**src/rtl/dadda_pkg.sv**
```systemverilog
// Shared types and constants for the sequential 16x16 multiplier that
// time-shares one external 8x8 Dadda multiplier over four partial products.
package dadda_pkg;

    localparam int BYTE_W = 8;
    localparam int OP_W   = 16;
    localparam int P_W    = 32;

    typedef enum logic [1:0] {
        IDLE = 2'd0,
        MUL  = 2'd1,
        DONE = 2'd2
    } state_t;

    // Step index: bit 1 selects the multiplicand byte, bit 0 the multiplier byte.
    typedef logic [1:0] step_t;

    // Place an 8x8 partial product at its weight inside the 32-bit product:
    // step 0 -> <<0, steps 1 and 2 -> <<8, step 3 -> <<16.
    function automatic logic [P_W-1:0] place_pp(input logic [2*BYTE_W-1:0] pp,
                                                input step_t step);
        logic [P_W-1:0] r;
        case (step)
            2'd0:    r = {{(2*BYTE_W){1'b0}}, pp};
            2'd3:    r = {pp, {(2*BYTE_W){1'b0}}};
            default: r = {{BYTE_W{1'b0}}, pp, {BYTE_W{1'b0}}};
        endcase
        return r;
    endfunction

endpackage

```
**src/rtl/mult16_seq_ctrl.sv**
```systemverilog
// Sequential 16x16 unsigned multiplier controller. Each MUL cycle drives one
// byte pair to the shared external 8x8 multiplier and accumulates the
// returned product at its weight. Valid/ready on both sides.
// Optional build macro MUL_SKIP_ZERO_EN: skip byte-pair steps whose
// partial product is known to be zero (either byte is zero).
module mult16_seq_ctrl
    import dadda_pkg::*;
(
    input  logic                clk,
    input  logic                rst,
    input  logic                in_valid,
    output logic                in_ready,
    input  logic [OP_W-1:0]     in_a,
    input  logic [OP_W-1:0]     in_b,
    output logic                out_valid,
    input  logic                out_ready,
    output logic [P_W-1:0]      out_p,
    output logic                busy,
    output logic [BYTE_W-1:0]   mul_a,
    output logic [BYTE_W-1:0]   mul_b,
    input  logic [2*BYTE_W-1:0] mul_p
);

    state_t             state_q, state_d;
    step_t              step_q, step_d;
    logic [P_W-1:0]     acc_q, acc_d;
    logic [OP_W-1:0]    a_q, b_q;
    logic [BYTE_W-1:0]  a_byte, b_byte;
    logic               accept;

    assign accept = in_valid && (state_q == IDLE);

    // Byte pair for the current step.
    assign a_byte = step_q[1] ? a_q[OP_W-1:BYTE_W] : a_q[BYTE_W-1:0];
    assign b_byte = step_q[0] ? b_q[OP_W-1:BYTE_W] : b_q[BYTE_W-1:0];

`ifdef MUL_SKIP_ZERO_EN
    logic [3:0] mask_in, mask_q;
    logic [2:0] first_step, later_step;

    // Lowest needed step at or above 'from'; bit 2 set means none remain.
    function automatic logic [2:0] next_step(input logic [3:0] mask,
                                             input logic [2:0] from);
        logic [2:0] r;
        r = 3'b100;
        for (int i = 3; i >= 0; i--) begin
            if ((i >= int'(from)) && mask[i]) r = {1'b0, i[1:0]};
        end
        return r;
    endfunction

    // A step contributes only when both of its bytes are non-zero.
    assign mask_in[0] = (|in_a[BYTE_W-1:0])    && (|in_b[BYTE_W-1:0]);
    assign mask_in[1] = (|in_a[BYTE_W-1:0])    && (|in_b[OP_W-1:BYTE_W]);
    assign mask_in[2] = (|in_a[OP_W-1:BYTE_W]) && (|in_b[BYTE_W-1:0]);
    assign mask_in[3] = (|in_a[OP_W-1:BYTE_W]) && (|in_b[OP_W-1:BYTE_W]);

    assign first_step = next_step(mask_in, 3'd0);
    assign later_step = next_step(mask_q, {1'b0, step_q} + 3'd1);
`endif

    // Next-state, accumulator update and multiplier operand drive.
    always_comb begin
        state_d = state_q;
        step_d  = step_q;
        acc_d   = acc_q;
        mul_a   = '0;
        mul_b   = '0;
        case (state_q)
            IDLE: begin
                if (in_valid) begin
                    state_d = MUL;
                    acc_d   = '0;
`ifdef MUL_SKIP_ZERO_EN
                    // With an empty mask, step 0 runs as a no-add pass so
                    // the result still appears one edge after accept.
                    step_d  = first_step[2] ? 2'd0 : first_step[1:0];
`else
                    step_d  = 2'd0;
`endif
                end
            end
            MUL: begin
                mul_a = a_byte;
                mul_b = b_byte;
`ifdef MUL_SKIP_ZERO_EN
                if (mask_q[step_q]) acc_d = acc_q + place_pp(mul_p, step_q);
                if (later_step[2]) state_d = DONE;
                else               step_d  = later_step[1:0];
`else
                acc_d = acc_q + place_pp(mul_p, step_q);
                if (step_q == 2'd3) state_d = DONE;
                else                step_d  = step_q + 2'd1;
`endif
            end
            DONE: begin
                if (out_ready) state_d = IDLE;
            end
            default: state_d = IDLE;
        endcase
    end

    // Control and accumulator registers; reset discards any partial product.
    always_ff @(posedge clk) begin
        if (rst) begin
            state_q <= IDLE;
            step_q  <= '0;
            acc_q   <= '0;
`ifdef MUL_SKIP_ZERO_EN
            mask_q  <= '0;
`endif
        end else begin
            state_q <= state_d;
            step_q  <= step_d;
            acc_q   <= acc_d;
`ifdef MUL_SKIP_ZERO_EN
            if (accept) mask_q <= mask_in;
`endif
        end
    end

    // Operand capture on accept; operands are data and need no reset.
    always_ff @(posedge clk) begin
        if (accept) begin
            a_q <= in_a;
            b_q <= in_b;
        end
    end

    assign in_ready  = (state_q == IDLE);
    assign busy      = (state_q != IDLE);
    assign out_valid = (state_q == DONE);
    assign out_p     = acc_q;

endmodule

```
**config.mk**
```make
export PLATFORM = ihp-sg13g2
export DESIGN_NAME = mult16_seq_ctrl
export DESIGN_NICKNAME = d
export VERILOG_FILES = /design/src/rtl/dadda_pkg.sv /design/src/rtl/mult16_seq_ctrl.sv
export SDC_FILE = /design/constraint.sdc
export NUM_CORES = 1
export LEC_CHECK = 0
export BUFFER_PORTS_ARGS = -buffer_cell sg13g2_buf_2
export CELL_PAD_IN_SITES_DETAIL_PLACEMENT = 0
export CELL_PAD_IN_SITES_GLOBAL_PLACEMENT = 1
export CORE_ASPECT_RATIO = 0.5
export CORE_MARGIN = 18
export CORE_UTILIZATION = 40
export DETAILED_ROUTE_END_ITERATION = 10
export GPL_TIMING_DRIVEN = 0
export HOLD_SLACK_MARGIN = 0.06
export PLACE_DENSITY = 0.81
export SKIP_CTS_REPAIR_TIMING = 1
export SYNTH_ARGS = -nofsm -noshare
export SYNTH_HDL_FRONTEND = slang
export SYNTH_SLANG_ARGS = --single-unit
```
**constraint.sdc**
```tcl
create_clock -name clk -period 4.45 [get_ports clk]
set_clock_uncertainty 0.2 [all_clocks]
set_input_delay 0.89 -clock clk [delete_from_list [all_inputs] [get_ports clk]]
set_output_delay 0.89 -clock clk [all_outputs]
set_load 0.02 [all_outputs]
```
-- Word level (Yosys, flattened, before mapping)
Cells that the tools add are included.
- register bits after elaboration: 68
- input port bits: 52
- output and inout port bits: 51
- logic and storage cells: 37
- add/sub/neg operators: 2
- equal/unequal tests: 7
- muxes and demuxes: 15
- reduce and logical (&&, ||, !) cells: 8
- operators with widths (cell ; number):
    $pmux 32 s2 ; 2
    $mux 32 ; 2
    $add 32x32->32 ; 1
    $mux 8 ; 4
    $mux 2 ; 5
    $ne 2x2->1 const B ; 3
    $pmux 2 s3 ; 1
    $reduce_and 3->1 ; 2
    $eq 2x2->1 const B ; 2
    $logic_not 2->1 ; 2
    $pmux 2 s2 ; 1
    $reduce_bool 2->1 ; 2
    $add 2x1->2 const B ; 1
    $eq 2x1->1 const B ; 1
    $ne 2x1->1 const B ; 1
    $reduce_and 2->1 ; 1
    $logic_and 1x1->1 ; 1

-- Longest topological paths before layout
Gate-level depths: netlist of the first run.
- word-level depth: 5
- gate-level depth with buffers: 21
- depth with buffers taken out: 15

-- Least setup slack after synthesis of the first run
Ideal clock, no wire load.
- path type: input to register
- from: in mul_p[3]
- to: reg acc_q[31], in the netlist out_p[31]
- library setup time: 0.118 ns
- arrival: 3.135 ns
- data required time: 4.132 ns
- slack: 0.997 ns
- stages on the path: 17
- buffers on the path: 2
- path through: buf_1 > mux2_1 > and2_1 > a221oi_1 > o21ai_1 > a21o_1 > a221oi_1 > a221oi_1 > o21ai_1 > nand4_1 > a22oi_1 > and3_1 > buf_4 > o21ai_1 > nor4_2 > mux2_1 > nand2_1
- word-level cells in the longest chain between the ends: 4
- ends and longest elaborated chain (element ; line ; RTL):
    start: declaration ; mult16_seq_ctrl.sv:21 ; input logic [2*BYTE_W-1:0] mul_p
    $pmux 32 s2 ; dadda_pkg.sv:23 ; case (step)
    $mux 32 ; mult16_seq_ctrl.sv:69 ; case (state_q)
    $add 32x32->32 ; mult16_seq_ctrl.sv:91 ; acc_d = acc_q + place_pp(mul_p, step_q);
    $pmux 32 s2 ; mult16_seq_ctrl.sv:69 ;
    end signal: assignment ; mult16_seq_ctrl.sv:108 ; acc_q <= '0;
    end signal: assignment ; mult16_seq_ctrl.sv:115 ; acc_q <= acc_d;
    end: declaration ; mult16_seq_ctrl.sv:26 ; logic [P_W-1:0] acc_q, acc_d;
Every way passes these cells. The select of a mux whose other input is x is not followed.
A chain may end at the register's enable or synchronous reset.

-- Final worst setup path of the first run
- from: in mul_p[2]
- to: reg acc_q[31], in the netlist out_p[31]
Same word-level chain as after synthesis.

==> results_dict.tcl, run 1 <==
set metrics [dict create \
    grt_max_degree 17 \
    slowest_delay_ns 0.35 \
    drive_gt1_share_pct 12.3 \
    io_pins 103 \
    drt_iter0_drc 301 \
    clkLatencyLatePin_ns 0.29 \
    drc 0 \
    tap-cell-count 0 \
    arrival_ns 3.83 \
    ys_seq_elements 68 \
    drv_cap 0 \
    grt_overflow 0 \
    portBuffers 87 \
    required_ns 4.43 \
    setup_viol 0 \
    initial_utilization_pct 41.4 \
    cts_buffers 17 \
    hold_violations 0 \
    rsz0062_at_grt "no" \
    violations "fanout limit" \
    regArea_um2 3330 \
    cp-start-kind "input pin" \
    final-max-slew-violation-count 0 \
    cts_tree "built" \
    crit_top_cell "a221oi_1" \
    max_freq_ghz 0.260 \
    critPathKind "in2reg" \
    clkTransAtPathRegs_ns 0.03 \
    min_path_type "reg2reg" \
    dieHeight_um 145 \
    dr_total_vias 5547 \
    avgRoutedWirePerCell_um 25.9 \
    wl_metal2_um 12000 \
    crit_chain "buf_1 -> buf_1 -> a22oi_1 -> xnor2_1 -> a221oi_1 -> a21o_1 -> a221oi_1 -> a221oi_1 -> o21ai_1 -> nand4_1 -> a22oi_1 -> and3_1 -> buf_4 -> o21ai_1 -> nor4_2 -> mux2_1 -> nand2_1" \
    synth.area.top_cells "dfrbpq_1 (35%), mux2_1 (8.2%), nor2_1 (6.7%), a22oi_1 (6.2%), a21oi_1 (6.1%)" \
    yosysUniqueCellTypes 30 \
    syn_inst 713 \
    wl_um 24300 \
    yosysSeqAreaShare_pct 34.8 \
    firstDrtPassIters 4 \
    setup_tns_ns 0 \
    synth_top_area_share_pct 34.8 \
    synth-warning-count 1 \
    syn_avg_cell_area_um2 13.4 \
    area_growth_pct 24.9 \
    period_share_pct 86.3 \
    clk_path_buf_depth 2 \
    vdd_drop_max_uv 2910 \
    fp.coreArea_um2 23100 \
    grt_pass1_vias 5677 \
    p_leak_nw 760 \
    fin_nets 979 \
    ant_nets 0 \
    tightestPinTransition_ns 0.400 \
    multi_input_area_um2 5540 \
    dieArea_um2 37000 \
    grt_pass1_wl_um 37400 \
    power_mw 2.01 \
    fp-row-count 28 \
    gp_congestion 0.519 \
    drv_fanout 1 \
    fp.dieW_um 255 \
    grt.total_usage_pct 8.70 \
    ys.flop_type "dfrbpq_1" \
    synth.most_common_cell "nor2_1" \
    power_density_nw_per_um2 168 \
    via_per_inst 5.92 \
    fill_cells 1371 \
    clock-root-buffer "buf_8" \
    syn_area_um2 9570 \
    post-route-min-period_ns 3.84 \
    diodes 0 \
    outcome "finished with violations" \
    path_max_fanout 8 \
    synthTopCellsByCount "nor2_1 (89), dfrbpq_1 (68), a21oi_1 (64)" \
    crit_path_end_kind "register" \
    route.metal3.wl_um 11600 \
    wl_metal4_um 661 \
    cts.sinks 68 \
    critPathSlowestCell "a221oi_1" \
    htree_levels 4 \
    antenna_found_initial 0 \
    slew_headroom_pct 84.1 \
    dpl.hpwl_um 19600 \
    yosysTopAreaCell "dfrbpq_1" \
]
-- state kept, by name, indices dropped and copies added (netlist names) --
signal and flops:
a_q 16, b_q 16, out_p 32, state_q 2, step_q 2
-- area by class of cell --
cell class / instances / share of cell area [%]
repair buffers: 128 / 9.09
flip-flops and latches: 68 / 27.9
inverters: 31 / 1.41
tie cells: 68 / 4.13
clock buffers: 17 / 6.27
clock inverters: 12 / 0.546
multi-input cells: 548 / 46.3
plain buffers: 65 / 4.40
-- kinds of logic (layout without fill, tap and decap cells) --
kind of cell / count (synthesis) / count (layout) / synth area share (%)
and+or+nand+nor: 273 / 273 / 23.9
DFF: 68 / 68 / 34.8
xor gates and xnor gates: 28 / 28 / 4.25
other: 1 / 68 / 0.0758
muxes: 43 / 43 / 8.15
AOI/OAI and AO/OA: 204 / 204 / 21.6
buffers and inverters: 96 / 253 / 7.26
-- final timing paths --
check                 start         to  slack [ns]  cells after the start
setup / recovery   mul_p[2]  out_p[31]        0.61                     17
hold / removal      b_q[12]    b_q[12]        0.12                      1
setup reg to reg  step_q[0]  out_p[31]        0.64                     20
hold reg to reg     b_q[12]    b_q[12]        0.12                      1
-- power by group --
part	total, mW	internal (mW)	switching [mW]
clock network	0.788	0.546	0.242
logic	0.302	0.126	0.176
registers	0.916	0.892	0.0244
total	2.01	1.56	0.442
-- worst max-delay path: cells and delay by family --
kind / cells / cell delay, ns
xor gates and xnor gates: 1 / 0.19
and+or+nand+nor: 4 / 0.57
AOI/OAI and AO/OA: 8 / 1.55
buffers and inverters: 3 / 0.43
muxes: 1 / 0.19
-- metal layers --
layer	up-vias	global-route usage [%]	part of all wire, %
Metal5	-	0	0.029
Metal4	2	0.236	2.7
Metal3	113	15.3	48
Metal2	2527	19.7	49
Metal1	2905	-	-
-- cells in the final DEF, fill, tap and decap left out --
master    instances
nor4_2            1
o21ai_1          60
nor3_1           17
mux2_1           43
nand2_1          56
or3_1             1
nand2b_1         24
xnor2_1          17
buf_4             4
or4_1             2
tiehi            68
nor2b_1          15
buf_2            92
buf_1            96
a21oi_1          64
nand4_1           9
and2_1           24
nand3b_1          3
dfrbpq_1         68
or2_1            12
buf_16           16
a21o_1           11
nor4_1            2
nor2_1           89
a22oi_1          55
and3_1            4
xor2_1           11
inv_1            43
buf_8             2
nand3_1          14
a221oi_1         14
-- stage by stage --
stage / util [%] / cell area (µm²) / instances / hold slack (ns) / setup slack, ns
2_1_floorplan: - / 10100 / 780 / 0.0993 / 0.997
3_3_place_gp: 46.9 / 10800 / 867 / 0.109 / 0.469
3_5_place_dp: 48.2 / 11100 / 908 / 0.111 / 0.329
4_1_cts: 51.7 / 12000 / 937 / 0.120 / 0.660
5_1_grt: 51.7 / 12000 / 937 / 0.127 / 0.374
6_report: 51.7 / 12000 / 937 / 0.116 / 0.608
Note: power is estimated with default switching activity, not from simulation.
==> run 2, diff against run 1 <==
--- a/config.mk
+++ b/config.mk
@@ -17,2 +17,3 @@
 export PLACE_DENSITY = 0.81
+export REMOVE_ABC_BUFFERS = 1
 export SKIP_CTS_REPAIR_TIMING = 1
==> constraint.sdc (replaced) <==
create_clock -name clk -period 4.45 [get_ports clk]
set_clock_uncertainty 0.2 [all_clocks]
set_input_delay 0.445 -clock clk [delete_from_list [all_inputs] [get_ports clk]]
set_output_delay 0.445 -clock clk [all_outputs]
set_load 0.02 [all_outputs]
==> results_dict.tcl, run 2 (synthesis results as in run 1) <==
set metrics [dict create \
    initial_utilization_pct 41.4 \
    clkLatencyLatePin_ns 0.30 \
    intPower_mw 1.56 \
    pwr-share-comb_pct 14.5 \
    worstHoldEndpoint "b_q[4]" \
    required_ns 4.43 \
    drv_fanout 1 \
    drive_gt1_share_pct 13.1 \
    clock-root-buffer "buf_8" \
    gp_congestion 0.511 \
    dp.cells 883 \
    dieArea_um2 37000 \
    critPathSlowestCell "xor2_1" \
    drt_iter0_drc 453 \
    grt_pass1_wl_um 36500 \
    critPathKind "reg2reg" \
    p_leak_nw 770 \
    route.metal3.wl_um 10100 \
    clk_path_buf_depth 2 \
    r2r-end "out_p[31]" \
    via_per_inst 6.05 \
    tap-cell-count 0 \
    wl_metal2_um 12300 \
    cts_tree "built" \
    fp.coreArea_um2 23100 \
    cp-start-kind "register" \
    fin_nets 957 \
    dr_total_vias 5537 \
    firstDrtPassIters 5 \
    arrival_ns 4.04 \
    ff2ff_setup_slack_ns 0.39 \
    r2r_cells 20 \
    hold_start "b_q[4]" \
    wl_metal4_um 931 \
    sw_frac_of_total_pct 21.8 \
    crit_path_end_kind "register" \
    final-max-slew-violation-count 0 \
    violations "fanout limit" \
    final_common_cell "buf_2" \
    dpl.hpwl_um 18200 \
    outcome "finished with violations" \
    grt_pass1_vias 5480 \
    power_density_nw_per_um2 169 \
    grt_overflow 0 \
    slowest_delay_ns 0.24 \
    post-route-min-period_ns 4.06 \
    fp.dieW_um 255 \
    antenna_found_initial 0 \
    r2r-start "step_q[1]" \
    diodes 0 \
    crit_top_cell "buf_1" \
    final_cell_count_no_fill 915 \
    hold_depth 1 \
    cts_buffers 17 \
    htree_levels 4 \
    period_share_pct 91.2 \
    ant_nets 0 \
    slew_headroom_pct 87.8 \
    rsz0062_at_grt "no" \
    pwr-share-clk_pct 39.6 \
    crit_chain "buf_1 -> buf_1 -> buf_1 -> buf_1 -> xor2_1 -> buf_1 -> a22oi_1 -> xnor2_1 -> a221oi_1 -> a21o_1 -> a221oi_1 -> a221oi_1 -> o21ai_1 -> nand4_1 -> a22oi_1 -> and3_1 -> o21ai_1 -> nor4_2 -> mux2_1 -> nand2_1" \
    cts.sinks 68 \
    grt.total_usage_pct 8.41 \
    portBuffers 102 \
    drv_cap 0 \
    min_path_type "reg2reg" \
    p_seq_share_pct 46.0 \
    wl_um 23400 \
    postLayoutCoreUtil_pct 50.9 \
    vdd_drop_max_uv 7510 \
    drc 0 \
    setup_viol 0 \
    dieHeight_um 145 \
    tightestPinTransition_ns 0.307 \
    clkTransAtPathRegs_ns 0.03 \
    max_freq_ghz 0.246 \
    hold_violations 0 \
    largest_reg_flops 32 \
    io_pins 103 \
    final_cell_mix "buf_2 (102), nor2_1 (89), buf_1 (69), dfrbpq_1 (68), tiehi (68)" \
    p_switching_mw 0.433 \
    path_max_fanout 8 \
    area_growth_pct 23.0 \
    fp-row-count 28 \
    avgRoutedWirePerCell_um 25.5 \
    grt_max_degree 17 \
]
## run 2: cell types whose count changed in the layout (fill, tap and decap cells not counted), sizes merged
cell,before,now
buf,210,188
## run 2: final cells by class
| class | instances | area (µm²) |
|---|---|---|
| clock inverter | 12 | 65.3 |
| sequential | 68 | 3330 |
| timing repair buffer | 171 | 1430 |
| inverter | 31 | 169 |
| clock buffer | 17 | 749 |
| fill | 1386 | 11300 |
| tie | 68 | 494 |
| multi-input combinational | 548 | 5540 |
## run 2: worst max-delay path, delay by kind of cell, from the launching register on
| family | cells | cell delay (ns) |
|---|---|---|
| muxes | 1 | 0.20 |
| DFF | 1 | 0.17 |
| and+or+nand+nor | 4 | 0.65 |
| AOI/OAI and AO/OA | 8 | 1.34 |
| xor gates and xnor gates | 2 | 0.43 |
| buffers and inverters | 5 | 0.98 |
## run 2: worst max path at each step
stage | startpoint | end | slack [ns] | cells past startpoint
after global placement | step_q[0] | out_p[31] | -0.02 | 15
after CTS | step_q[1] | out_p[31] | 0.20 | 20
after global routing | step_q[1] | out_p[31] | 0.07 | 20
final | step_q[1] | out_p[31] | 0.39 | 20
after floorplan | step_q[0] | out_p[31] | 1.02 | 15
after detailed placement | step_q[1] | out_p[31] | 0.21 | 20
## run 2: metrics by stage
step | total power [mW] | setup slack (ns) | setup TNS [ns] | area (µm²) | hold WS (ns)
floorplan | 1.10 | 1.02 | 0 | 9530 | 0.0994
global placement | 1.20 | -0.0210 | -0.0210 | 10500 | 0.109
detailed placement | 1.21 | 0.211 | 0 | 10900 | 0.110
CTS | 2.00 | 0.196 | 0 | 11800 | 0.114
global route | 2.08 | 0.0674 | 0 | 11800 | 0.107
finish | 1.99 | 0.390 | 0 | 11800 | 0.115
## run 2: routing by layer
metal	vias up	share of wire [%]	GRT usage, %
Metal3	174	43	13.0
Metal5	-	0.073	0
Metal2	2507	53	21.5
Metal4	7	4.0	0.106
Metal1	2849	-	-
## run 2: power groups by stage
stage          clock network, mW  registers (mW)  logic (mW)
2_1_floorplan                  0           0.926       0.179
3_3_place_gp                   0           0.928       0.270
3_5_place_dp                   0           0.923       0.285
4_1_cts                    0.802           0.916       0.287
5_1_grt                    0.833           0.921       0.321
6_report                   0.789           0.916       0.288
==> run 3, diff against run 2 <==
BUFFER_PORTS_ARGS = unset   (was -buffer_cell sg13g2_buf_2)
DONT_BUFFER_PORTS = 1   (was unset)
PLACE_DENSITY = 0.75   (was 0.81)
==> results_dict.tcl, run 3 (synthesis results as in run 1) <==
set metrics [dict create \
    dieArea_um2 37000 \
    fp.dieW_um 255 \
    crit_path_end_kind "register" \
    htree_levels 4 \
    clock-root-buffer "buf_8" \
    diodes 0 \
    gp_congestion 0.505 \
    required_ns 4.43 \
    grt.total_usage_pct 7.97 \
    metal3_usage_pct 12.6 \
    cts_tree "built" \
    crit_end "out_p[31]" \
    dr_total_vias 5139 \
    setup_viol 0 \
    wl_um 23000 \
    grt_overflow 0 \
    post-route-min-period_ns 4.02 \
    crit_top_cell "buf_1" \
    dieHeight_um 145 \
    hold_violations 0 \
    drive_gt1_share_pct 2.17 \
    via_per_inst 6.20 \
    io_pins 103 \
    largest_reg_flops 32 \
    vdd_drop_max_uv 2870 \
    grt_pass1_wl_um 34100 \
    max_freq_ghz 0.249 \
    r2r-end "out_p[31]" \
    crit_path_start "step_q[0]" \
    fp-row-count 28 \
    use_metal2_pct 20.1 \
    drv_cap 0 \
    cts.sinks 68 \
    clk_path_buf_depth 2 \
    period_share_pct 90.2 \
    fill_cells 1375 \
    gr-usage-metal4_pct 0 \
    drt_iter0_drc 291 \
    dpl.hpwl_um 17500 \
    multi_input_area_um2 5540 \
    critPathSlowestCell "a221oi_1" \
    fp.coreArea_um2 23100 \
    setup_tns_ns 0 \
    postLayoutCoreUtil_pct 48.8 \
    r2r_cells 20 \
    critPathKind "reg2reg" \
    r2r-start "step_q[0]" \
    drc 0 \
    firstDrtPassIters 4 \
    tightestPinTransition_ns 0.578 \
    p_leak_nw 800 \
    power_density_nw_per_um2 174 \
    cp-start-kind "register" \
    critPathBufInv 5 \
    violations "fanout limit" \
    grt_max_degree 36 \
    antenna_found_initial 0 \
    drv_fanout 2 \
    outcome "finished with violations" \
    cp.depth 20 \
    ant_nets 0 \
    slew_headroom_pct 77.0 \
    avgRoutedWirePerCell_um 27.7 \
    fin_nets 871 \
    cpLargestDelayFamily "simple AND/OR/NAND/NOR gates" \
    grt_pass1_vias 4896 \
    initial_utilization_pct 41.4 \
    clkLatencyLatePin_ns 0.30 \
    final_cell_mix "nor2_1 (89), dfrbpq_1 (68), tiehi (68), a21oi_1 (64), o21ai_1 (60)" \
    rsz0062_at_grt "no" \
    portBuffers 0 \
    min_path_type "in2reg" \
    final_common_cell "nor2_1" \
    top_usage_layer "Metal2" \
    clkTransAtPathRegs_ns 0.03 \
    ff2ff_setup_slack_ns 0.43 \
    tap-cell-count 0 \
    path_max_fanout 8 \
    area_growth_pct 17.8 \
    cts_buffers 17 \
    final-max-slew-violation-count 0 \
    slowest_delay_ns 0.30 \
    crit_chain "buf_1 -> buf_1 -> buf_1 -> buf_1 -> xor2_1 -> buf_1 -> a22oi_1 -> xnor2_1 -> or4_1 -> nor4_1 -> a221oi_1 -> a221oi_1 -> o21ai_1 -> nand3_1 -> nand3_1 -> and3_1 -> and2_1 -> nor4_2 -> mux2_1 -> nand2_1" \
    regArea_um2 3330 \
    arrival_ns 3.99 \
]
==> run 3: cell types whose count changed in the layout (fill, tap and decap cells not counted) <==
cell	previous run	this run
dlygate4sd3_1	0	34
buf_1	69	51
buf_2	102	0
==> run 3: worst min-delay path by stage <==
| stage | from | endpoint | slack (ns) | depth (start not counted) |
|---|---|---|---|---|
| 5_1_grt | in_a[5] | a_q[5] | 0.06 | 1 |
| 4_1_cts | rst | out_p[2] | -0.004 | 1 |
| 6_report | in_a[5] | a_q[5] | 0.08 | 1 |
| 3_3_place_gp | a_q[15] | a_q[15] | 0.11 | 1 |
| 2_1_floorplan | a_q[0] | a_q[0] | 0.1 | 1 |
| 3_5_place_dp | a_q[3] | a_q[3] | 0.11 | 1 |
==> run 3: routing by layer <==
layer   vias up  wire length (µm)
Metal1     2678                 -
Metal4        2               771
Metal2     2332             12200
Metal5        -                36
Metal3      127              9960
==> run 3: where the power goes <==
part	total (mW)	internal, mW	switching (mW)
sequential	0.925	0.892	0.0331
combinational	0.255	0.112	0.142
clock	0.782	0.545	0.236
total	1.96	1.55	0.412
==> run 3: stage by stage <==
| step | hold WS, ns | setup WS [ns] | cell area (µm²) | cells | power (mW) |
|---|---|---|---|---|---|
| finish | 0.0828 | 0.434 | 11300 | 829 | 1.96 |
| floorplan | 0.0994 | 1.02 | 9530 | 715 | 1.10 |
| global route | 0.0604 | 0.0503 | 11300 | 829 | 2.04 |
| detailed placement | 0.111 | 0.337 | 9900 | 765 | 1.16 |
| global placement | 0.109 | 0.0362 | 9530 | 715 | 1.15 |
| CTS | -0.00402 | 0.324 | 10700 | 794 | 1.96 |
==> run 3: area by class of cell <==
cell class,count,share of cell area (%)
inverters,31,1.50
tie cells,68,4.38
multi-input cells,548,49.1
clock inverters,12,0.579
clock buffers,17,6.65
flip-flops and latches,68,29.6
repair buffers,85,8.21
